This run uses the ASAP7 PDK with modified .lib files. The gates' delay, capacitance and power values were changed, so the results differ from those of the original ASAP7. The other PDK files (.lef, .gds, wire RC) are unchanged.

$ cat src/rtl/cic_rate_controller_if.sv
// Configuration bus between the control register bank and the CIC rate controller.
// The register bank drives the master side and the controller is the slave.
interface cic_rate_controller_if #(
    parameter int DEC_WIDTH = 7
);
    logic [DEC_WIDTH-1:0] cfg_decimation;
    logic                 cfg_valid;
    logic                 cfg_ready;
    logic                 cfg_err;

    modport master (
        output cfg_decimation,
        output cfg_valid,
        input  cfg_ready,
        input  cfg_err
    );

    modport slave (
        input  cfg_decimation,
        input  cfg_valid,
        output cfg_ready,
        output cfg_err
    );
endinterface

$ cat src/rtl/cic_rate_controller.sv
// Gates the sample strobe into the CIC and sequences glitch-free ratio changes (drain, flush, clear, settle).
// Define CIC_CTRL_DROP_CNT_EN to build the saturating drop_count counter; otherwise drop_count is tied to 0.
module cic_rate_controller #(
    parameter int STAGES             = 3,
    parameter int MAX_DECIMATION     = 64,
    parameter int DEC_WIDTH          = 7,
    parameter int DEFAULT_DECIMATION = 8,
    parameter int FLUSH_CYCLES       = 4,
    parameter int SETTLE_OUTPUTS     = STAGES
) (
    input  logic                 clk,
    input  logic                 rst_n,
    input  logic                 enable,
    input  logic                 in_valid,
    cic_rate_controller_if.slave cfg,
    output logic                 cic_valid,
    output logic                 cic_clear_n,
    output logic [DEC_WIDTH-1:0] cic_decimation,
    input  logic                 cic_out_valid,
    output logic                 out_valid,
    output logic [DEC_WIDTH-1:0] phase,
    output logic                 busy,
    output logic                 dropped,
    output logic [15:0]          drop_count
);

    localparam int FW = $clog2(FLUSH_CYCLES + 1);
    localparam int SW = $clog2(SETTLE_OUTPUTS + 2);
    localparam logic [FW-1:0] FLUSH_LAST  = FW'(FLUSH_CYCLES - 1);
    localparam logic [SW-1:0] SETTLE_LAST = SW'((SETTLE_OUTPUTS > 0) ? SETTLE_OUTPUTS - 1 : 0);

    typedef enum logic [2:0] {IDLE, RUN, DRAIN, FLUSH, CLEAR, SETTLE} state_t;

    state_t               state, state_nxt;
    logic [DEC_WIDTH-1:0] phase_nxt, phase_wrap, pending;
    logic                 pending_v;
    logic                 gate, pass;
    logic [FW-1:0]        flush_cnt;
    logic                 clr_second;
    logic [SW-1:0]        settle_cnt;
    logic                 accept, legal, sample, drop_now;

    assign accept   = cfg.cfg_valid && cfg.cfg_ready;
    assign legal    = (cfg.cfg_decimation >= DEC_WIDTH'(2)) &&
                      (cfg.cfg_decimation <= DEC_WIDTH'(MAX_DECIMATION));
    assign sample   = in_valid && gate;
    assign drop_now = enable && in_valid && !gate;

    // Zero-latency strobes: the CIC samples data on the same edge as in_valid.
    assign cic_valid = sample;
    assign out_valid = cic_out_valid && pass;

    assign phase_wrap = (phase == cic_decimation - DEC_WIDTH'(1)) ? '0 : phase + DEC_WIDTH'(1);

    always_comb begin
        // NOTE: every variable gets a default first so no path can infer a latch.
        state_nxt = state;
        phase_nxt = phase;
        if (!enable) begin
            state_nxt = IDLE;
            phase_nxt = '0;
        end else begin
            case (state)
                IDLE: begin
                    state_nxt = CLEAR;
                    phase_nxt = '0;
                end
                RUN: begin
                    if (sample) phase_nxt = phase_wrap;
                    // An accept on the wrapping sample already sits on a period boundary.
                    if (accept && legal) state_nxt = (phase_nxt == '0) ? FLUSH : DRAIN;
                end
                DRAIN: begin
                    if (sample) begin
                        phase_nxt = phase_wrap;
                        if (phase_wrap == '0) state_nxt = FLUSH;
                    end
                end
                FLUSH: begin
                    if (flush_cnt == FLUSH_LAST) state_nxt = CLEAR;
                end
                CLEAR: begin
                    phase_nxt = '0;
                    if (clr_second) state_nxt = (SETTLE_OUTPUTS == 0) ? RUN : SETTLE;
                end
                SETTLE: begin
                    if (sample) phase_nxt = phase_wrap;
                    if (cic_out_valid && settle_cnt == SETTLE_LAST) state_nxt = RUN;
                end
                default: state_nxt = IDLE;
            endcase
        end
    end

    // NOTE: sequential state uses non-blocking assignments so all registers see pre-edge values.
    always_ff @(posedge clk or negedge rst_n) begin
        if (!rst_n) begin
            state          <= IDLE;
            phase          <= '0;
            gate           <= 1'b0;
            pass           <= 1'b0;
            busy           <= 1'b0;
            cic_clear_n    <= 1'b0;
            cic_decimation <= DEC_WIDTH'(DEFAULT_DECIMATION);
            pending        <= '0;
            pending_v      <= 1'b0;
            flush_cnt      <= '0;
            clr_second     <= 1'b0;
            settle_cnt     <= '0;
            cfg.cfg_ready  <= 1'b1;
            cfg.cfg_err    <= 1'b0;
            dropped        <= 1'b0;
        end else begin
            state         <= state_nxt;
            phase         <= phase_nxt;
            gate          <= state_nxt inside {RUN, DRAIN, SETTLE};
            pass          <= state_nxt inside {RUN, DRAIN, FLUSH};
            busy          <= state_nxt inside {DRAIN, FLUSH, CLEAR, SETTLE};
            cfg.cfg_ready <= state_nxt inside {IDLE, RUN};
            cic_clear_n   <= (state_nxt != CLEAR);
            cfg.cfg_err   <= accept && !legal;
            dropped       <= drop_now;
            flush_cnt     <= (state == FLUSH && state_nxt == FLUSH) ? flush_cnt + FW'(1) : '0;
            clr_second    <= (state == CLEAR && state_nxt == CLEAR);

            if (state_nxt != SETTLE)
                settle_cnt <= '0;
            else if (state == SETTLE && cic_out_valid)
                settle_cnt <= settle_cnt + SW'(1);

            // Outside an enabled RUN the ratio applies at once; in RUN it waits for the clear.
            if (accept && legal && (state == IDLE || !enable))
                cic_decimation <= cfg.cfg_decimation;
            else if (state == FLUSH && state_nxt == CLEAR && pending_v)
                cic_decimation <= pending;

            if (!enable || (state == FLUSH && state_nxt == CLEAR)) begin
                pending_v <= 1'b0;
            end else if (state == RUN && accept && legal) begin
                pending_v <= 1'b1;
                pending   <= cfg.cfg_decimation;
            end
        end
    end

`ifdef CIC_CTRL_DROP_CNT_EN
    logic [15:0] drop_cnt_q;

    always_ff @(posedge clk or negedge rst_n) begin
        if (!rst_n)
            drop_cnt_q <= '0;
        else if (drop_now && drop_cnt_q != 16'hFFFF)
            drop_cnt_q <= drop_cnt_q + 16'd1;
    end

    assign drop_count = drop_cnt_q;
`else
    assign drop_count = '0;
`endif

endmodule

$ cat src/flat_wrapper.sv
// flat-port wrapper written by rule: the top's interface ports become plain ports
module cic_rate_controller_flat 
#(
    parameter int STAGES             = 3,
    parameter int MAX_DECIMATION     = 64,
    parameter int DEC_WIDTH          = 7,
    parameter int DEFAULT_DECIMATION = 8,
    parameter int FLUSH_CYCLES       = 4,
    parameter int SETTLE_OUTPUTS     = STAGES
)
  (clk, rst_n, enable, in_valid, cic_valid, cic_clear_n, cic_decimation, cic_out_valid, out_valid, phase, busy, dropped, drop_count, cfg_cfg_decimation, cfg_cfg_valid, cfg_cfg_ready, cfg_cfg_err);
  cic_rate_controller_if #(.DEC_WIDTH(DEC_WIDTH)) cfg_i ();
  input  logic clk;
  input  logic rst_n;
  input  logic enable;
  input  logic in_valid;
  output logic cic_valid;
  output logic cic_clear_n;
  output logic [DEC_WIDTH-1:0] cic_decimation;
  input  logic cic_out_valid;
  output logic out_valid;
  output logic [DEC_WIDTH-1:0] phase;
  output logic busy;
  output logic dropped;
  output logic [15:0] drop_count;
  input wire logic [$bits(cfg_i.cfg_decimation)-1:0] cfg_cfg_decimation;
  input wire logic [$bits(cfg_i.cfg_valid)-1:0] cfg_cfg_valid;
  output wire logic [$bits(cfg_i.cfg_ready)-1:0] cfg_cfg_ready;
  output wire logic [$bits(cfg_i.cfg_err)-1:0] cfg_cfg_err;
  assign cfg_i.cfg_decimation = cfg_cfg_decimation;
  assign cfg_i.cfg_valid = cfg_cfg_valid;
  assign cfg_cfg_ready = cfg_i.cfg_ready;
  assign cfg_cfg_err = cfg_i.cfg_err;
  cic_rate_controller #(.STAGES(STAGES), .MAX_DECIMATION(MAX_DECIMATION), .DEC_WIDTH(DEC_WIDTH), .DEFAULT_DECIMATION(DEFAULT_DECIMATION), .FLUSH_CYCLES(FLUSH_CYCLES), .SETTLE_OUTPUTS(SETTLE_OUTPUTS)) u_core (.clk(clk), .rst_n(rst_n), .enable(enable), .in_valid(in_valid), .cfg(cfg_i), .cic_valid(cic_valid), .cic_clear_n(cic_clear_n), .cic_decimation(cic_decimation), .cic_out_valid(cic_out_valid), .out_valid(out_valid), .phase(phase), .busy(busy), .dropped(dropped), .drop_count(drop_count));
endmodule
$ cat config.mk
export PLATFORM = asap7
export DESIGN_NAME = cic_rate_controller_flat
export DESIGN_NICKNAME = d
export VERILOG_FILES = /design/src/rtl/cic_rate_controller_if.sv /design/src/rtl/cic_rate_controller.sv /design/src/flat_wrapper.sv
export SDC_FILE = /design/constraint.sdc
export NUM_CORES = 1
export LEC_CHECK = 0
export BUFFER_PORTS_ARGS = -buffer_cell BUFx2_ASAP7_75t_R
export CAP_MARGIN = 15
export CORE_MARGIN = 1.2
export CORE_UTILIZATION = 60
export CORNER = TC
export CTS_CLUSTER_SIZE = 25
export DETAILED_ROUTE_END_ITERATION = 7
export GPL_ROUTABILITY_DRIVEN = 0
export HOLD_SLACK_MARGIN = 5.0
export PLACE_DENSITY = 0.85
export SLEW_MARGIN = 20
export SYNTH_ARGS = -nofsm -noshare
export SYNTH_HDL_FRONTEND = slang
export SYNTH_SLANG_ARGS = --single-unit
export TC_NLDM_LIB_FILES = /design/modified/asap7sc7p5t_AO_RVT_TT_nldm_211120.lib /design/modified/asap7sc7p5t_INVBUF_RVT_TT_nldm_220122.lib /design/modified/asap7sc7p5t_OA_RVT_TT_nldm_211120.lib /design/modified/asap7sc7p5t_SIMPLE_RVT_TT_nldm_211120.lib /design/modified/asap7sc7p5t_SEQ_RVT_TT_nldm_220123.lib
$ cat constraint.sdc
# times in ps, capacitances in fF
create_clock -name clk -period 1385 [get_ports clk]
set_input_delay 207.75 -clock clk [delete_from_list [all_inputs] [get_ports clk]]
set_output_delay 207.75 -clock clk [all_outputs]
set_load 0.5 [all_outputs]
$ cat asap7_excerpts/config.mk
# From asap7/config.mk (excerpt)
# A value set with ?= is a default, which the design's own settings replace.
export DONT_USE_CELLS          = *x1p*_ASAP7* *xp*_ASAP7*
export DONT_USE_CELLS          += SDF* ICG*
export IO_PLACER_H             ?= M4
export IO_PLACER_V             ?= M5
export MIN_ROUTING_LAYER       ?= M2
export MIN_CLK_ROUTING_LAYER   ?= M4
export MAX_ROUTING_LAYER       ?= M7
$ cat asap7_excerpts/tech.lef
# From asap7/lef/asap7_tech_1x_201209.lef (excerpt)
LAYER M2
  TYPE ROUTING ;
  DIRECTION HORIZONTAL ;
  WIDTH 0.018 ;
  PITCH 0.045 0.036 ;
END M2
LAYER M3
  TYPE ROUTING ;
  DIRECTION VERTICAL ;
  PITCH 0.036 ;
  WIDTH 0.018 ;
END M3
LAYER M4
  TYPE ROUTING ;
  DIRECTION HORIZONTAL ;
  PITCH 0.048 ;
  WIDTH 0.024 ;
END M4
LAYER M5
  TYPE ROUTING ;
  DIRECTION VERTICAL ;
  PITCH 0.048 ;
  WIDTH 0.024 ;
END M5
LAYER M6
  TYPE ROUTING ;
  DIRECTION HORIZONTAL ;
  PITCH 0.064 ;
  WIDTH 0.032 ;
END M6
LAYER M7
  TYPE ROUTING ;
  DIRECTION VERTICAL ;
  PITCH 0.064 ;
  WIDTH 0.032 ;
  TYPE ROUTING ;
  DIRECTION VERTICAL ;
END M7
# From asap7/lef/asap7sc7p5t_28_R_1x_220121a.lef (excerpt)
SITE asap7sc7p5t
  CLASS CORE ;
  SIZE 0.054 BY 0.270 ;
END asap7sc7p5t
$ cat asap7_excerpts/setRC.tcl
# From asap7/setRC.tcl (excerpt)
# kohm/um and fF/um, for estimates until the routed wires are extracted.
set_layer_rc -layer M2 -resistance 4.62311E-02 -capacitance 1.84542E-01
set_layer_rc -layer M3 -resistance 3.63251E-02 -capacitance 1.53955E-01
set_layer_rc -layer M4 -resistance 2.03083E-02 -capacitance 1.89434E-01
set_layer_rc -layer M5 -resistance 1.93005E-02 -capacitance 1.71593E-01
set_layer_rc -layer M6 -resistance 1.18619E-02 -capacitance 1.76146E-01
set_layer_rc -layer M7 -resistance 1.25311E-02 -capacitance 1.47030E-01
set_wire_rc -signal -resistance 3.23151E-02 -capacitance 1.73323E-01
set_wire_rc -clock -resistance 5.13971E-02 -capacitance 1.44549E-01
$ cat asap7_excerpts/modified/cells.lib
/* Modified .lib (not the original ASAP7 values) */
/* An excerpt, not the whole library; the values are the modified ones that the flow read. Cells:
   for some kinds of gate, the type with the most instances after synthesis (run 1). It also covers
   part of the worst setup path after synthesis (run 1). Delay tables are given for some arcs of
   that path, cut to the rows and columns near its slews and loads. Of an arc's conditions, only
   those that set its delay on the path are kept. Further tables are examples, with their first few
   index points only. Units and nominal conditions, the same in each file, are given once.
   Everything else is left out. */
/* /design/modified/asap7sc7p5t_AO_RVT_TT_nldm_211120.lib (modified) */
library (asap7sc7p5t_AO_RVT_TT_nldm_211120) {
  delay_model : table_lookup;
  capacitive_load_unit (1,ff);
  leakage_power_unit : "1pW";
  time_unit : "1ps";
  voltage_unit : "1V";
  nom_voltage : 0.7;
  lu_table_template (delay_template_7x7_x1) {
    variable_1 : input_net_transition;
    variable_2 : total_output_net_capacitance;
  }
  cell (AO21x1_ASAP7_75t_R) {
    area : 0.08748;
    leakage_power () {
      value : 264.506;
    }
    pin (Y) {
      direction : output;
      function : "(A1 * A2) + (B)";
      max_capacitance : 46.08;
    }
    pin (A1) {
      direction : input;
      capacitance : 0.467061;
      rise_capacitance : 0.467061;
      fall_capacitance : 0.459882;
    }
    pin (A2) {
      direction : input;
      capacitance : 0.478817;
      rise_capacitance : 0.478817;
      fall_capacitance : 0.478472;
    }
    pin (B) {
      direction : input;
      capacitance : 0.479419;
      rise_capacitance : 0.474188;
      fall_capacitance : 0.479419;
    }
  }
  cell (AOI21x1_ASAP7_75t_R) {
    area : 0.11664;
    pin (Y) {
      direction : output;
      function : "(!A1 * !B) + (!A2 * !B)";
      max_capacitance : 23.04;
      timing () {
        related_pin : "A1";
        timing_sense : negative_unate;
        timing_type : combinational;
        cell_rise (delay_template_7x7_x1) {
          index_1 ("5, 10, 20");
          index_2 ("0.72, 1.44, 2.88");
          values ( \
            "12.6906, 16.5324, 23.9417", \
            "14.3035, 18.1683, 25.6521", \
            "17.1421, 21.4369, 28.9346" \
          );
        }
      }
    }
    pin (A1) {
      direction : input;
      capacitance : 0.934517;
      rise_capacitance : 0.923017;
      fall_capacitance : 0.934517;
    }
    pin (A2) {
      direction : input;
      capacitance : 0.809163;
      rise_capacitance : 0.809163;
      fall_capacitance : 0.808471;
    }
    pin (B) {
      direction : input;
      capacitance : 0.952871;
      rise_capacitance : 0.952871;
      fall_capacitance : 0.951216;
    }
  }
}
/* /design/modified/asap7sc7p5t_INVBUF_RVT_TT_nldm_220122.lib (modified) */
library (asap7sc7p5t_INVBUF_RVT_TT_nldm_211120) {
  lu_table_template (delay_template_7x7_x1) {
    variable_1 : input_net_transition;
    variable_2 : total_output_net_capacitance;
  }
  power_lut_template (power_template_7x7_x1) {
    variable_1 : input_transition_time;
    variable_2 : total_output_net_capacitance;
  }
  cell (BUFx2_ASAP7_75t_R) {
    area : 0.0729;
    leakage_power () {
      value : 308.323;
    }
    pin (Y) {
      direction : output;
      function : "A";
      max_capacitance : 92.16;
      timing () {
        related_pin : "A";
        timing_sense : positive_unate;
        timing_type : combinational;
        cell_rise (delay_template_7x7_x1) {
          index_1 ("5, 10");
          index_2 ("1.44, 2.88");
          values ( \
            "14.0541, 16.8057", \
            "15.5293, 18.2231" \
          );
        }
      }
      internal_power () {
        related_pin : "A";
        rise_power (power_template_7x7_x1) {
          index_1 ("5, 10, 20");
          index_2 ("1.44, 2.88, 5.76");
          values ( \
            "0.152938, 0.160252, 0.166856", \
            "0.14973, 0.156437, 0.163916", \
            "0.143054, 0.147335, 0.152137" \
          );
        }
      }
    }
    pin (A) {
      direction : input;
      capacitance : 0.518251;
      rise_capacitance : 0.518251;
      fall_capacitance : 0.518203;
    }
  }
  cell (INVx1_ASAP7_75t_R) {
    area : 0.04374;
    leakage_power () {
      value : 76.7382;
    }
    pin (Y) {
      direction : output;
      function : "!A";
      max_capacitance : 46.08;
      timing () {
        related_pin : "A";
        timing_sense : negative_unate;
        timing_type : combinational;
        cell_rise (delay_template_7x7_x1) {
          index_1 ("5, 10, 20");
          index_2 ("0.72, 1.44, 2.88");
          values ( \
            "10.4298, 14.8603, 23.519", \
            "13.136, 17.54, 26.1425", \
            "17.5057, 23.0556, 31.9585" \
          );
        }
      }
    }
    pin (A) {
      direction : input;
      capacitance : 0.477345;
      rise_capacitance : 0.477345;
      fall_capacitance : 0.477128;
    }
  }
}
/* /design/modified/asap7sc7p5t_OA_RVT_TT_nldm_211120.lib (modified) */
library (asap7sc7p5t_OA_RVT_TT_nldm_211120) {
  lu_table_template (delay_template_7x7_x1) {
    variable_1 : input_net_transition;
    variable_2 : total_output_net_capacitance;
  }
  power_lut_template (power_template_7x7_x1) {
    variable_1 : input_transition_time;
    variable_2 : total_output_net_capacitance;
  }
  cell (OA21x2_ASAP7_75t_R) {
    area : 0.10206;
    leakage_power () {
      value : 444.555;
    }
    pin (Y) {
      direction : output;
      function : "(A1 * B) + (A2 * B)";
      max_capacitance : 92.16;
      internal_power () {
        related_pin : "B";
        when : "(!A1 * A2)";
        rise_power (power_template_7x7_x1) {
          index_1 ("5, 10, 20");
          index_2 ("1.44, 2.88");
          values ( \
            "0.125291, 0.131346", \
            "0.12262, 0.128492", \
            "0.119602, 0.12232" \
          );
        }
      }
    }
    pin (A1) {
      direction : input;
      capacitance : 0.443747;
      rise_capacitance : 0.437716;
      fall_capacitance : 0.443747;
    }
    pin (A2) {
      direction : input;
      capacitance : 0.467913;
      rise_capacitance : 0.467139;
      fall_capacitance : 0.467913;
    }
    pin (B) {
      direction : input;
      capacitance : 0.458123;
      rise_capacitance : 0.458123;
      fall_capacitance : 0.452089;
    }
  }
  cell (OA31x2_ASAP7_75t_R) {
    area : 0.2187;
    pin (Y) {
      direction : output;
      function : "(A1 * B1) + (A2 * B1) + (A3 * B1)";
      max_capacitance : 92.16;
      timing () {
        related_pin : "A3";
        timing_sense : positive_unate;
        timing_type : combinational;
        cell_fall (delay_template_7x7_x1) {
          index_1 ("5, 10, 20");
          index_2 ("2.88, 5.76, 11.52");
          values ( \
            "30.5117, 37.0103, 48.3709", \
            "31.8903, 38.406, 49.773", \
            "35.0585, 41.5782, 52.9527" \
          );
        }
      }
    }
    pin (A1) {
      direction : input;
      capacitance : 0.705405;
      rise_capacitance : 0.69245;
      fall_capacitance : 0.705405;
    }
    pin (A2) {
      direction : input;
      capacitance : 0.709054;
      rise_capacitance : 0.697397;
      fall_capacitance : 0.709054;
    }
    pin (A3) {
      direction : input;
      capacitance : 0.850912;
      rise_capacitance : 0.850912;
      fall_capacitance : 0.849736;
    }
    pin (B1) {
      direction : input;
      capacitance : 0.40144;
      rise_capacitance : 0.40144;
      fall_capacitance : 0.395239;
    }
  }
  cell (OAI21x1_ASAP7_75t_R) {
    area : 0.11664;
    pin (Y) {
      direction : output;
      function : "(!A1 * !A2) + (!B)";
      max_capacitance : 46.08;
      timing () {
        related_pin : "A2";
        timing_sense : negative_unate;
        timing_type : combinational;
        cell_fall (delay_template_7x7_x1) {
          index_1 ("10, 20, 40");
          index_2 ("0.72, 1.44, 2.88");
          values ( \
            "10.2484, 12.6088, 17.2582", \
            "12.4534, 15.1179, 19.9947", \
            "15.7496, 18.9682, 24.6126" \
          );
        }
      }
    }
    pin (A1) {
      direction : input;
      capacitance : 0.88992;
      rise_capacitance : 0.88992;
      fall_capacitance : 0.87764;
    }
    pin (A2) {
      direction : input;
      capacitance : 0.761998;
      rise_capacitance : 0.761998;
      fall_capacitance : 0.761938;
    }
    pin (B) {
      direction : input;
      capacitance : 1.00055;
      rise_capacitance : 0.99884;
      fall_capacitance : 1.00055;
    }
  }
}
/* /design/modified/asap7sc7p5t_SIMPLE_RVT_TT_nldm_211120.lib (modified) */
library (asap7sc7p5t_SIMPLE_RVT_TT_nldm_211120) {
  lu_table_template (delay_template_7x7_x1) {
    variable_1 : input_net_transition;
    variable_2 : total_output_net_capacitance;
  }
  cell (AND2x2_ASAP7_75t_R) {
    area : 0.08748;
    leakage_power () {
      value : 369.971;
    }
    pin (Y) {
      direction : output;
      function : "(A * B)";
      max_capacitance : 92.16;
      timing () {
        related_pin : "B";
        timing_sense : positive_unate;
        timing_type : combinational;
        cell_rise (delay_template_7x7_x1) {
          index_1 ("5, 10, 20");
          index_2 ("1.44, 2.88");
          values ( \
            "29.275, 34.7295", \
            "31.7734, 37.2176", \
            "36.3761, 41.78" \
          );
        }
      }
    }
    pin (A) {
      direction : input;
      capacitance : 0.362494;
      rise_capacitance : 0.362494;
      fall_capacitance : 0.352577;
    }
    pin (B) {
      direction : input;
      capacitance : 0.394741;
      rise_capacitance : 0.394519;
      fall_capacitance : 0.394741;
    }
  }
  cell (AND5x1_ASAP7_75t_R) {
    area : 0.11664;
    pin (Y) {
      direction : output;
      function : "(A * B * C * D * E)";
      max_capacitance : 368.64;
      timing () {
        related_pin : "A";
        timing_sense : positive_unate;
        timing_type : combinational;
        cell_rise (delay_template_7x7_x1) {
          index_1 ("20, 40");
          index_2 ("5.76, 11.52, 23.04");
          values ( \
            "88.3072, 123.87, 192.841", \
            "96.369, 131.956, 200.937" \
          );
        }
      }
    }
    pin (A) {
      direction : input;
      capacitance : 0.38659;
      rise_capacitance : 0.385157;
      fall_capacitance : 0.38659;
    }
    pin (B) {
      direction : input;
      capacitance : 0.350747;
      rise_capacitance : 0.350747;
      fall_capacitance : 0.342735;
    }
    pin (C) {
      direction : input;
      capacitance : 0.35005;
      rise_capacitance : 0.35005;
      fall_capacitance : 0.341164;
    }
    pin (D) {
      direction : input;
      capacitance : 0.35113;
      rise_capacitance : 0.35113;
      fall_capacitance : 0.34145;
    }
    pin (E) {
      direction : input;
      capacitance : 0.378768;
      rise_capacitance : 0.378768;
      fall_capacitance : 0.368336;
    }
  }
  cell (NAND2x1_ASAP7_75t_R) {
    area : 0.08748;
    leakage_power () {
      value : 193.419;
    }
    pin (Y) {
      direction : output;
      function : "(!A) + (!B)";
      max_capacitance : 46.08;
      timing () {
        related_pin : "A";
        timing_sense : negative_unate;
        timing_type : combinational;
        cell_rise (delay_template_7x7_x1) {
          index_1 ("5, 10");
          index_2 ("0.72, 1.44");
          values ( \
            "11.4148, 14.6754", \
            "13.3018, 16.6694" \
          );
        }
      }
    }
    pin (A) {
      direction : input;
      capacitance : 0.742637;
      rise_capacitance : 0.742637;
      fall_capacitance : 0.715478;
    }
    pin (B) {
      direction : input;
      capacitance : 0.742748;
      rise_capacitance : 0.741632;
      fall_capacitance : 0.742748;
    }
  }
  cell (NOR2x1_ASAP7_75t_R) {
    area : 0.08748;
    leakage_power () {
      value : 149.354;
    }
    pin (Y) {
      direction : output;
      function : "(!A * !B)";
      max_capacitance : 46.08;
      timing () {
        related_pin : "A";
        timing_sense : negative_unate;
        timing_type : combinational;
        cell_rise (delay_template_7x7_x1) {
          index_1 ("5, 10, 20");
          index_2 ("0.72, 1.44, 2.88");
          values ( \
            "12.6298, 16.4477, 23.9691", \
            "14.6759, 18.524, 26.0845", \
            "17.9245, 22.2065, 29.8076" \
          );
        }
      }
    }
    pin (A) {
      direction : input;
      capacitance : 0.86117;
      rise_capacitance : 0.828819;
      fall_capacitance : 0.86117;
    }
    pin (B) {
      direction : input;
      capacitance : 0.874775;
      rise_capacitance : 0.874775;
      fall_capacitance : 0.872651;
    }
  }
  cell (OR3x1_ASAP7_75t_R) {
    area : 0.08748;
    leakage_power () {
      value : 128.422;
    }
    pin (Y) {
      direction : output;
      function : "(A) + (B) + (C)";
      max_capacitance : 46.08;
    }
    pin (A) {
      direction : input;
      capacitance : 0.65066;
      rise_capacitance : 0.65066;
      fall_capacitance : 0.648353;
    }
    pin (B) {
      direction : input;
      capacitance : 0.608368;
      rise_capacitance : 0.595917;
      fall_capacitance : 0.608368;
    }
    pin (C) {
      direction : input;
      capacitance : 0.608683;
      rise_capacitance : 0.59507;
      fall_capacitance : 0.608683;
    }
  }
  cell (OR5x1_ASAP7_75t_R) {
    area : 0.11664;
    pin (Y) {
      direction : output;
      function : "(A) + (B) + (C) + (D) + (E)";
      max_capacitance : 46.08;
      timing () {
        related_pin : "E";
        timing_sense : positive_unate;
        timing_type : combinational;
        cell_fall (delay_template_7x7_x1) {
          index_1 ("5, 10");
          index_2 ("0.72, 1.44");
          values ( \
            "40.4311, 44.4874", \
            "41.4118, 45.4354" \
          );
        }
      }
    }
    pin (A) {
      direction : input;
      capacitance : 0.568327;
      rise_capacitance : 0.568327;
      fall_capacitance : 0.566827;
    }
    pin (B) {
      direction : input;
      capacitance : 0.516634;
      rise_capacitance : 0.503972;
      fall_capacitance : 0.516634;
    }
    pin (C) {
      direction : input;
      capacitance : 0.514807;
      rise_capacitance : 0.501781;
      fall_capacitance : 0.514807;
    }
    pin (D) {
      direction : input;
      capacitance : 0.5155;
      rise_capacitance : 0.502745;
      fall_capacitance : 0.5155;
    }
    pin (E) {
      direction : input;
      capacitance : 0.556538;
      rise_capacitance : 0.54286;
      fall_capacitance : 0.556538;
    }
  }
  cell (TIEHIx1_ASAP7_75t_R) {
    area : 0.04374;
    leakage_power () {
      value : 1.9115;
    }
    pin (H) {
      direction : output;
      function : "1";
    }
  }
  cell (XNOR2x2_ASAP7_75t_R) {
    area : 0.16038;
    leakage_power () {
      value : 312.229;
    }
    pin (Y) {
      direction : output;
      function : "(A * B) + (!A * !B)";
      max_capacitance : 92.16;
    }
    pin (A) {
      direction : input;
      capacitance : 1.04074;
      rise_capacitance : 1.03618;
      fall_capacitance : 1.04074;
    }
    pin (B) {
      direction : input;
      capacitance : 1.00617;
      rise_capacitance : 1.00617;
      fall_capacitance : 0.894274;
    }
  }
  cell (XOR2x2_ASAP7_75t_R) {
    area : 0.16038;
    pin (Y) {
      direction : output;
      function : "(A * !B) + (!A * B)";
      max_capacitance : 92.16;
      timing () {
        related_pin : "B";
        timing_sense : negative_unate;
        timing_type : combinational;
        when : "A";
        cell_rise (delay_template_7x7_x1) {
          index_1 ("10, 20, 40, 80");
          index_2 ("1.44, 2.88");
          values ( \
            "39.7589, 44.156", \
            "43.7777, 48.1742", \
            "50.5942, 55.0671", \
            "60.3219, 64.7159" \
          );
        }
      }
    }
    pin (A) {
      direction : input;
      capacitance : 0.985296;
      rise_capacitance : 0.897887;
      fall_capacitance : 0.985296;
    }
    pin (B) {
      direction : input;
      capacitance : 1.04007;
      rise_capacitance : 1.04007;
      fall_capacitance : 1.03184;
    }
  }
}
/* /design/modified/asap7sc7p5t_SEQ_RVT_TT_nldm_220123.lib (modified) */
library (asap7sc7p5t_SEQ_RVT_TT_nldm_220123) {
  lu_table_template (delay_template_7x7) {
    variable_1 : input_net_transition;
    variable_2 : total_output_net_capacitance;
  }
  power_lut_template (passive_power_template_7x1) {
    variable_1 : input_transition_time;
  }
  cell (DFFASRHQNx1_ASAP7_75t_R) {
    area : 0.37908;
    leakage_power () {
      value : 730.044;
    }
    pin (QN) {
      direction : output;
      function : "IQN";
      max_capacitance : 46.08;
      timing () {
        related_pin : "CLK";
        timing_sense : non_unate;
        timing_type : rising_edge;
        cell_rise (delay_template_7x7) {
          index_1 ("5, 10");
          index_2 ("0.72, 1.44, 2.88");
          values ( \
            "71.8004, 79.0616, 91.0022", \
            "74.215, 81.4738, 93.4226" \
          );
        }
      }
    }
    pin (CLK) {
      direction : input;
      capacitance : 0.449012;
      rise_capacitance : 0.449012;
      fall_capacitance : 0.447263;
      internal_power () {
        when : "(!D * !RESETN * !SETN * !QN)";
        rise_power (passive_power_template_7x1) {
          index_1 ("5, 10, 20");
          values ( \
            "0.224292, 0.221851, 0.217752" \
          );
        }
      }
    }
    pin (D) {
      direction : input;
      capacitance : 0.544829;
      rise_capacitance : 0.544829;
      fall_capacitance : 0.541992;
    }
    pin (RESETN) {
      direction : input;
      capacitance : 0.717596;
      rise_capacitance : 0.717596;
      fall_capacitance : 0.715204;
    }
    pin (SETN) {
      direction : input;
      capacitance : 1.04707;
      rise_capacitance : 1.04492;
      fall_capacitance : 1.04707;
    }
    ff (IQN,IQNN) {
      clear : "!SETN";
      clocked_on : "CLK";
      next_state : "!D";
      preset : "!RESETN";
    }
  }
}
The following results are with the modified .lib, not the original.
Use of the excerpt's cells after synthesis (run 1)

Instances and area:

| cell type                     | number | area of all instances (um^2) |
|---|---|---|
| DFFASRHQNx1                   | 39     | 14.784 |
| BUFx2                         | 36     | 2.624 |
| INVx1                         | 31     | 1.356 |
| OA21x2                        | 18     | 1.837 |
| NAND2x1                       | 18     | 1.575 |
| AO21x1                        | 17     | 1.487 |
| AND2x2                        | 15     | 1.312 |
| NOR2x1                        | 11     | 0.962 |
| XNOR2x2                       | 9      | 1.443 |
| XOR2x2                        | 9      | 1.443 |
| OR3x1                         | 9      | 0.787 |
| AOI21x1                       | 8      | 0.933 |
| OAI21x1                       | 4      | 0.467 |
| OR5x1                         | 4      | 0.467 |
| OA31x2                        | 2      | 0.437 |
| AND5x1                        | 2      | 0.233 |
| TIEHIx1                       | 1      | 0.044 |
| types not in the excerpt (15) | 47     | 5.438 |
| total                         | 280    | 37.631 |

Worst setup path after synthesis (run 1), arc by arc

No wires, ideal clock.

Path kind: input port to flip-flop
Arrival at the input port: 207.8 ps

Arc by arc:

| cell type | arc     | transitions  | input slew (ps) | fanout | load capacitance (fF) | arc delay (ps) |
|---|---|---|---|---|---|---|
| OR5x1     | E to Y  | fall to fall | 0.0             | 2      | 1.35                  | 43.0 |
| OR3x1     | C to Y  | fall to fall | 18.7            | 3      | 1.80                  | 32.0 |
| AOI21x1   | A1 to Y | fall to rise | 17.1            | 4      | 1.90                  | 22.9 |
| AND5x1    | A to Y  | rise to rise | 32.8            | 1      | 0.76                  | 62.6 |
| OAI21x1   | A2 to Y | rise to fall | 26.2            | 1      | 0.85                  | 14.0 |
| OA31x2    | A3 to Y | fall to fall | 17.7            | 5      | 5.51                  | 40.3 |
| XOR2x2    | B to Y  | fall to rise | 29.9            | 1      | 0.39                  | 43.9 |
| AND2x2    | B to Y  | rise to rise | 10.0            | 1      | 0.54                  | 28.4 |

Arrival time: 494.8 ps
Data required time: 1355.4 ps
Slack: 860.5 ps

The following results are with the modified .lib, not the original.
==> out/qor.yml, run 1 <==
cells_and_area:
  antenna_cells: 0
  drive_gt1_share_pct: 31.2
  nets: 349
  final_cell_area_um2: 41.8
  final_util_pct: 70.6
  num-fill-cells: 349
  layout_common_cells: "DFFASRHQNx1 (39), TIEHIx1 (39), BUFx2 (38)"
  area_growth_pct: 11.1
synthesis:
  yosysTopAreaCell: "DFFASRHQNx1"
  syn-cell-area_um2: 37.6
  synth_cell_types: 32
  yosysWarnings: 1
  synth_top_area_share_pct: 39.3
  ys.flop_type: "DFFASRHQNx1"
  synth_cells: 280
  ys_top_cells_by_area: "DFFASRHQNx1 (39%), BUFx2 (7.0%), OA21x2 (4.9%)"
  syn_area_per_cell_um2: 0.134
  yosysSeqAreaShare_pct: 39.3
  synthArstFlopShare_pct: 100
  synth-seq-cells: 39
outcome:
  status: "finished, final reports clean"
timing:
  drv_slew: 0
  rsz0062_at_grt: "false"
  worst_slack_ps: 825
  period_share_pct: 40.4
  final.min_clock_period_ps: 560
  maxSlewHeadroom_pct: 54.5
  setup_violations: 0
  fmax_ghz: 1.79
  hold_viol: 0
  worstMarginPinSlew_ps: 146
  tns_ps: 0
  finalClockSkew_ps: 4.16
worst_hold_path:
  hold_path_depth: 2
  min_path_type: "reg2reg"
grt:
  grt.overflow.total: 0
  grt_use_total_pct: 7.84
  first_global_vias: 2409
  grt_max_degree: 40
  grt_pass1_wl_um: 1130
clocking:
  cts.clk_slew.worst_paths_ps: 29
  cts-root-buf: "BUFx2"
  cts.sinks: 39
  ctsHoldBuffers: 0
  post-cts-setup-buffer-count: 0
  cts_resized: 0
  tritoncts: "built"
  clockBufferDepth: 2
  cts_buffers: 5
  clock_latency_ps: 43
  h-tree-depth: 2
floorplanning:
  dieArea_um2: 106
  io_pins: 50
  fp-row-count: 28
  initial_core_util_pct: 63.6
  core_um2: 59.2
  dieHeight_um: 10.3
  die_w_um: 10.3
detailed_routing:
  drcViolationCount: 0
  routed_wl_um: 663
  final_antenna_net_count: 0
  dr.pass1.iters: 2
  routed_via_density: 6.58
  wire_per_inst_um: 1.69
  drt-initial-drc-count: 72
  vias: 2586
worst_setup_path:
  worst_setup_path_end_kind: "primary output"
  worstSetupStartpointType: "input port"
  critical_path_class: "in2out"
  cp.required_ps: 1177
  critPathArrivalTime_ps: 352
  reg2reg_depth: 7
  cp_max_fo: 14
power:
  clock_power_share_pct: 24.3
  seq_power_share_pct: 44.9
  comb_power_share_pct: 30.9
  total_power_uw: 58.1
  ir_drop_uv: 366
  pwr_density_cell_mw_per_mm2: 1390
  swShare_pct: 39.2
  leakage_nw: 62.6
  internal_power_uw: 35.3
  p_switching_uw: 22.8
place:
  place_area_um2: 41.3
  port_buffers: 33
  dpl.hpwl_um: 499
  pre_cts_slack_ps: 781
run:
  maxCapViolations: 0
[kinds of logic (layout without fill, tap and decap cells)]
family	Yosys count	count (layout)	synth area share, %
simple gates	87	87	22.2
buf+inv	69	73	11.0
compound gates	65	65	19.7
flops	39	39	39.3
xor+xnor	18	18	7.67
other cells	2	55	0.232
[power by group through the flow]
stage / registers, mW / clock network (mW) / logic, mW
2_1_floorplan: 0.0259 / 0 / 0.0145
3_3_place_gp: 0.0266 / 0 / 0.0176
3_5_place_dp: 0.0267 / 0 / 0.0179
4_1_cts: 0.0261 / 0.0142 / 0.0179
5_1_grt: 0.0263 / 0.0152 / 0.0192
6_report: 0.0261 / 0.0141 / 0.0179
[synthesized netlist by cell type, drive strengths merged, types with 3 or more instances]
cell / n
AND2: 15
AND3: 13
AND4: 3
AND5: 3
AO21: 17
AOI21: 8
AOI211: 3
BUF: 37
DFFASRHQN: 39
INV: 32
NAND2: 18
NOR2: 13
OA21: 18
OA211: 4
OAI21: 4
OAI22: 5
OR2: 4
OR3: 9
OR4: 3
OR5: 4
XNOR2: 9
XOR2: 9
[final timing paths]
path	start	endpoint	slack (ps)
setup / recovery	in_valid	cic_valid	825
hold / removal	u_core.pending[2]$_DFFE_PN0P_	u_core.pending[2]$_DFFE_PN0P_	88
setup reg to reg	u_core.cic_decimation[2]$_DFFE_PN0P_	u_core.clr_second$_DFF_PN0_	859
hold reg to reg	u_core.pending[2]$_DFFE_PN0P_	u_core.pending[2]$_DFFE_PN0P_	88
max in group asynchronous	rst_n	u_core.cic_decimation[3]$_DFFE_PN1P_	1132
min in group asynchronous	rst_n	u_core.flush_cnt[0]$_DFF_PN0_	161
[flip-flops by register name (all words and copies together), names as in the netlist]
register / cells
u_core.clr_second: 1
u_core.gate: 1
u_core.dropped: 1
u_core.pending_v: 1
u_core.phase: 7
u_core.busy: 1
u_core.pending: 7
u_core.cfg.cfg_ready: 1
u_core.pass: 1
u_core.state: 3
u_core.flush_cnt: 3
u_core.settle_cnt: 3
u_core.cic_decimation: 7
u_core.cfg.cfg_err: 1
u_core.cic_clear_n: 1
[per-stage QoR]
step,hold slack (ps),instances
global route,92.1,393
CTS,88.0,393
finish,87.9,393
detailed placement,89.8,385
floorplan,84.8,333
global placement,89.8,385
[cell type report]
type,count,area (µm²),share of cell area [%]
clock buffers,5,0.365,0.872
well taps,56,1.63,3.91
clock inverters,3,0.160,0.384
multi-input cells,170,18.6,44.6
repair buffers,33,2.41,5.76
tie cells,55,2.41,5.76
flip-flops and latches,39,14.8,35.4
inverters,32,1.41,3.38
[layer usage]
layer	vias up	routed length [µm]	track usage (%)
M7	-	0	0
M6	0	0	0
M5	0	27	2.54
M4	33	63	2.94
M3	163	330	15.5
M2	1421	243	17.1
M1	969	-	-
[critical path: stages]
cell and delay [ps]:
BUFx2 17, NAND2x1 25, INVx1 68, BUFx2 34
Note: power is estimated with default switching activity, not from simulation.
==> run 2: changes to the inputs <==
--- a/config.mk
+++ b/config.mk
@@ -8,13 +8,13 @@
 export BUFFER_PORTS_ARGS = -buffer_cell BUFx2_ASAP7_75t_R
 export CAP_MARGIN = 15
 export CORE_MARGIN = 1.2
-export CORE_UTILIZATION = 60
+export CORE_UTILIZATION = 52
 export CORNER = TC
 export CTS_CLUSTER_SIZE = 25
 export DETAILED_ROUTE_END_ITERATION = 7
 export GPL_ROUTABILITY_DRIVEN = 0
 export HOLD_SLACK_MARGIN = 5.0
-export PLACE_DENSITY = 0.85
+export PLACE_DENSITY = 0.79
 export SLEW_MARGIN = 20
 export SYNTH_ARGS = -nofsm -noshare
 export SYNTH_HDL_FRONTEND = slang
==> constraint.sdc (replaced) <==
# times in ps, capacitances in fF
create_clock -name clk -period 499 [get_ports clk]
set_input_delay 74.85 -clock clk [delete_from_list [all_inputs] [get_ports clk]]
set_output_delay 74.85 -clock clk [all_outputs]
set_load 0.5 [all_outputs]
The following results are with the modified .lib, not the original.
==> out/qor.yml, run 2 (same netlist as run 1, synthesis figures left out) <==
outcome:
  status: "finished, final reports clean"
detailed_routing:
  drt-initial-drc-count: 49
  final_antenna_net_count: 0
  vias: 2591
  routed_wl_um: 683
  drcViolationCount: 0
  wire_per_inst_um: 1.66
  routed_via_density: 6.29
  dr.pass1.iters: 2
floorplanning:
  initial_core_util_pct: 55.1
  fp-row-count: 30
  io_pins: 50
  dieHeight_um: 10.9
  die_w_um: 10.9
  dieArea_um2: 119
  core_um2: 68.2
grt:
  grt_use_total_pct: 7.12
  grt_max_degree: 40
  grt_pass1_wl_um: 1130
  grt.overflow.total: 0
  first_global_vias: 2433
cells_and_area:
  area_growth_pct: 15.0
  layout_common_cells: "DFFASRHQNx1 (39), TIEHIx1 (39), BUFx2 (38)"
  final_cell_area_um2: 43.3
  final_util_pct: 63.4
  reg.largest.list: "u_core.cic_decimation (7), u_core.pending (7), u_core.phase (7)"
  layout.cells.non_filler: 412
  drive_gt1_share_pct: 34.1
  antenna_cells: 0
  nets: 364
clocking:
  cts-root-buf: "BUFx2"
  cts_resized: 0
  clock_latency_ps: 43
  cts.sinks: 39
  tritoncts: "built"
  cts_buffers: 5
  clockBufferDepth: 2
  ctsHoldBuffers: 0
  post-cts-setup-buffer-count: 0
  h-tree-depth: 2
  cts.clk_slew.worst_paths_ps: 30
timing:
  worstMarginPinSlew_ps: 142
  fmax_ghz: 2.06
  period_share_pct: 97.1
  hold_ws_ps: 28.1
  final.min_clock_period_ps: 484
  tns_ps: 0
  hold_viol: 0
  setup_violations: 0
  drv_slew: 0
  finalClockSkew_ps: 3.87
  maxSlewHeadroom_pct: 55.6
  rsz0062_at_grt: "false"
  worst_slack_ps: 14.7
worst_setup_path:
  worst_setup_path_end_kind: "flop"
  r2r-start: "u_core.cic_decimation[3]$_DFFE_PN1P_"
  critPathArrivalTime_ps: 505
  cp_max_fo: 5
  regToRegSetupSlack_ps: 15
  critical_path_class: "reg2reg"
  worstSetupStartpointType: "flop"
  rr_endpoint: "u_core.gate$_DFF_PN0_"
  cp.required_ps: 520
  crit_end: "u_core.gate$_DFF_PN0_"
  reg2reg_depth: 8
  critPathLaunch: "u_core.cic_decimation[3]$_DFFE_PN1P_"
power:
  total_power_uw: 168
  clock_power_share_pct: 24.8
  leakage_nw: 68.4
  ir_drop_uv: 1140
  p_switching_uw: 65.7
  internal_power_uw: 102
  comb_power_share_pct: 34.1
  pwr_density_cell_mw_per_mm2: 3880
  seq_power_share_pct: 41.1
  swShare_pct: 39.2
place:
  port_buffers: 33
  dpl.hpwl_um: 531
  dp_cells: 404
  place_area_um2: 42.7
  pre_cts_slack_ps: 20.2
worst_hold_path:
  min_path_type: "in2async"
run:
  maxCapViolations: 0
-- run 2: critical path, stage by stage (launching register included) --
cell,delay [ps]
DFFASRHQNx1,114
AND5x2,73
XNOR2x2,34
AND3x1,38
AND3x1,59
AOI21x1,19
OA31x2,48
XOR2x2,46
AND2x2,30
-- run 2: layer usage --
layer	wire length, µm	GRT usage, %	share of wire, %
M2	262	16.0	38
M3	342	14.2	50
M4	55	2.36	8.1
M5	22	2.00	3.2
M6	0	0	0
M7	0	0	0
-- run 2: final cells by class --
cell class / instances / area, µm²
Timing Repair Buffer: 48 / 3.72
Clock inverter: 3 / 0.219
Inverter: 32 / 1.41
Multi-Input combinational cell: 170 / 18.6
Tap cell: 60 / 1.75
Clock buffer: 5 / 0.365
Fill cell: 382 / 24.9
Sequential cell: 39 / 14.8
Tie cell: 55 / 2.41
-- run 2: power by group through the flow --
stage          registers [mW]  logic, mW  clock network [mW]
2_1_floorplan          0.0719     0.0401                   0
3_3_place_gp           0.0706     0.0565                   0
3_5_place_dp           0.0708     0.0573                   0
4_1_cts                0.0689     0.0575              0.0422
5_1_grt                0.0696     0.0611              0.0444
6_report               0.0690     0.0572              0.0416
-- run 2: worst min-delay path by stage --
stage | startpoint | end | slack, ps | depth (start not counted)
floorplan | rst_n | u_core.cfg.cfg_ready$_DFF_PN1_ | 38 | 0
global placement | u_core.phase[6]$_DFFE_PN0P_ | u_core.phase[6]$_DFFE_PN0P_ | 87 | 2
detailed placement | rst_n | u_core.busy$_DFF_PN0_ | 87 | 1
CTS | rst_n | u_core.busy$_DFF_PN0_ | 30 | 1
global route | rst_n | u_core.busy$_DFF_PN0_ | 27 | 1
finish | rst_n | u_core.busy$_DFF_PN0_ | 28 | 1
==> run 3: changes to the inputs <==
--- a/config.mk
+++ b/config.mk
@@ -14,6 +14,7 @@
 export DETAILED_ROUTE_END_ITERATION = 7
 export GPL_ROUTABILITY_DRIVEN = 0
 export HOLD_SLACK_MARGIN = 5.0
+export MAX_ROUTING_LAYER = M5
 export PLACE_DENSITY = 0.79
 export SLEW_MARGIN = 20
 export SYNTH_ARGS = -nofsm -noshare
The following results are with the modified .lib, not the original.
==> out/qor.yml, run 3 (same netlist as run 1, synthesis figures left out) <==
outcome:
  status: "finished, final reports clean"
detailed_routing:
  wl_m2_um: 261
  vias: 2544
  routed_via_density: 6.17
  wire_per_inst_um: 1.61
  drt-initial-drc-count: 77
  drcViolationCount: 0
  wl_m3_um: 334
  routed_wl_um: 662
  dr.pass1.iters: 3
  final_antenna_net_count: 0
  wl_m4_um: 47
floorplanning:
  io_pins: 50
  fp-row-count: 30
  core_um2: 68.2
  die_w_um: 10.9
  dieArea_um2: 119
  dieHeight_um: 10.9
  initial_core_util_pct: 55.1
clocking:
  cts_resized: 0
  h-tree-depth: 2
  clockBufferDepth: 2
  post-cts-setup-buffer-count: 0
  tritoncts: "built"
  clock_latency_ps: 44
  cts.sinks: 39
  ctsHoldBuffers: 0
  cts_buffers: 5
  cts.clk_slew.worst_paths_ps: 33
  cts-root-buf: "BUFx2"
worst_setup_path:
  worst_setup_path_end_kind: "flop"
  rr_endpoint: "u_core.gate$_DFF_PN0_"
  reg2reg_depth: 8
  regToRegSetupSlack_ps: 18
  cp_max_fo: 5
  worstSetupStartpointType: "flop"
  crit_end: "u_core.gate$_DFF_PN0_"
  cp.required_ps: 519
  r2r-start: "u_core.cic_decimation[3]$_DFFE_PN1P_"
  critical_path_class: "reg2reg"
  critPathLaunch: "u_core.cic_decimation[3]$_DFFE_PN1P_"
  critPathArrivalTime_ps: 502
timing:
  hold_ws_ps: 25.5
  period_share_pct: 96.5
  setup_violations: 0
  worst_slack_ps: 17.6
  drv_slew: 0
  fmax_ghz: 2.08
  finalClockSkew_ps: 5.38
  final.min_clock_period_ps: 481
  hold_viol: 0
  maxSlewHeadroom_pct: 53.6
  tns_ps: 0
  worstMarginPinSlew_ps: 148
  rsz0062_at_grt: "false"
power:
  pwr_density_cell_mw_per_mm2: 3890
  leakage_nw: 68.6
  ir_drop_uv: 1200
  total_power_uw: 169
grt:
  grt_pass1_wl_um: 1100
  grt_max_degree: 40
  grt.overflow.total: 0
  first_global_vias: 2435
  grt_use_total_pct: 8.96
cells_and_area:
  layout_common_cells: "DFFASRHQNx1 (39), TIEHIx1 (39), BUFx2 (38)"
  area_growth_pct: 15.2
  reg.largest.list: "u_core.cic_decimation (7), u_core.pending (7), u_core.phase (7)"
  nets: 364
  drive_gt1_share_pct: 34.4
  num-fill-cells: 413
  antenna_cells: 0
worst_hold_path:
  min_path_type: "in2async"
run:
  maxCapViolations: 0
place:
  pre_cts_slack_ps: 20.5
  port_buffers: 33
  dpl.hpwl_um: 523
-- run 3: metrics by stage --
step	utilization [%]	cell area (µm²)	std cells
3_5_place_dp	62.6	42.7	404
2_1_floorplan	-	39.9	333
5_1_grt	63.5	43.3	412
6_report	63.5	43.3	412
3_3_place_gp	62.6	42.7	404
4_1_cts	63.5	43.3	412
-- run 3: how the worst min path moves through the flow --
stage	to	slack (ps)	depth (start not counted)
3_3_place_gp	u_core.phase[6]$_DFFE_PN0P_	87	2
3_5_place_dp	u_core.cfg.cfg_err$_DFF_PN0_	87	1
5_1_grt	u_core.busy$_DFF_PN0_	29	1
2_1_floorplan	u_core.cfg.cfg_ready$_DFF_PN1_	38	0
4_1_cts	u_core.cfg.cfg_err$_DFF_PN0_	32	1
6_report	u_core.cfg.cfg_err$_DFF_PN0_	26	1
-- run 3: power by group --
| group | switching (mW) | leakage [nW] | total (mW) | internal [mW] |
|---|---|---|---|---|
| clock network | 0.0318 | 1.27 | 0.0430 | 0.0112 |
| logic | 0.0282 | 51.2 | 0.0569 | 0.0287 |
| registers | 0.00618 | 16.1 | 0.0688 | 0.0626 |
| total | 0.0662 | 68.6 | 0.169 | 0.102 |
-- run 3: routing by layer --
| layer | up-vias | track usage, % | share of wire [%] |
|---|---|---|---|
| M6 | 0 | - | 0 |
| M2 | 1381 | 15.8 | 39 |
| M4 | 30 | 1.86 | 7.1 |
| M3 | 134 | 14.1 | 50 |
| M1 | 999 | - | - |
| M7 | - | - | 0 |
| M5 | 0 | 1.62 | 2.9 |
-- run 3: worst max-delay path: stages (launching register included) --
cell and delay, ps:
DFFASRHQNx1 113, AND5x2 71, XNOR2x2 33, AND3x1 38, AND3x1 59, AOI21x1 19, OA31x2 48, XOR2x2 45
AND2x2 29
-- run 3: layout make-up --
| type | instances | area, µm² | area share (%) |
|---|---|---|---|
| Tap cell | 60 | 1.75 | 4.04 |
| Clock inverter | 3 | 0.277 | 0.639 |
| Tie cell | 55 | 2.41 | 5.55 |
| Clock buffer | 5 | 0.365 | 0.841 |
| Timing Repair Buffer | 48 | 3.72 | 8.58 |
| Multi-Input combinational cell | 170 | 18.6 | 43.0 |
| Sequential cell | 39 | 14.8 | 34.1 |
| Inverter | 32 | 1.41 | 3.26 |
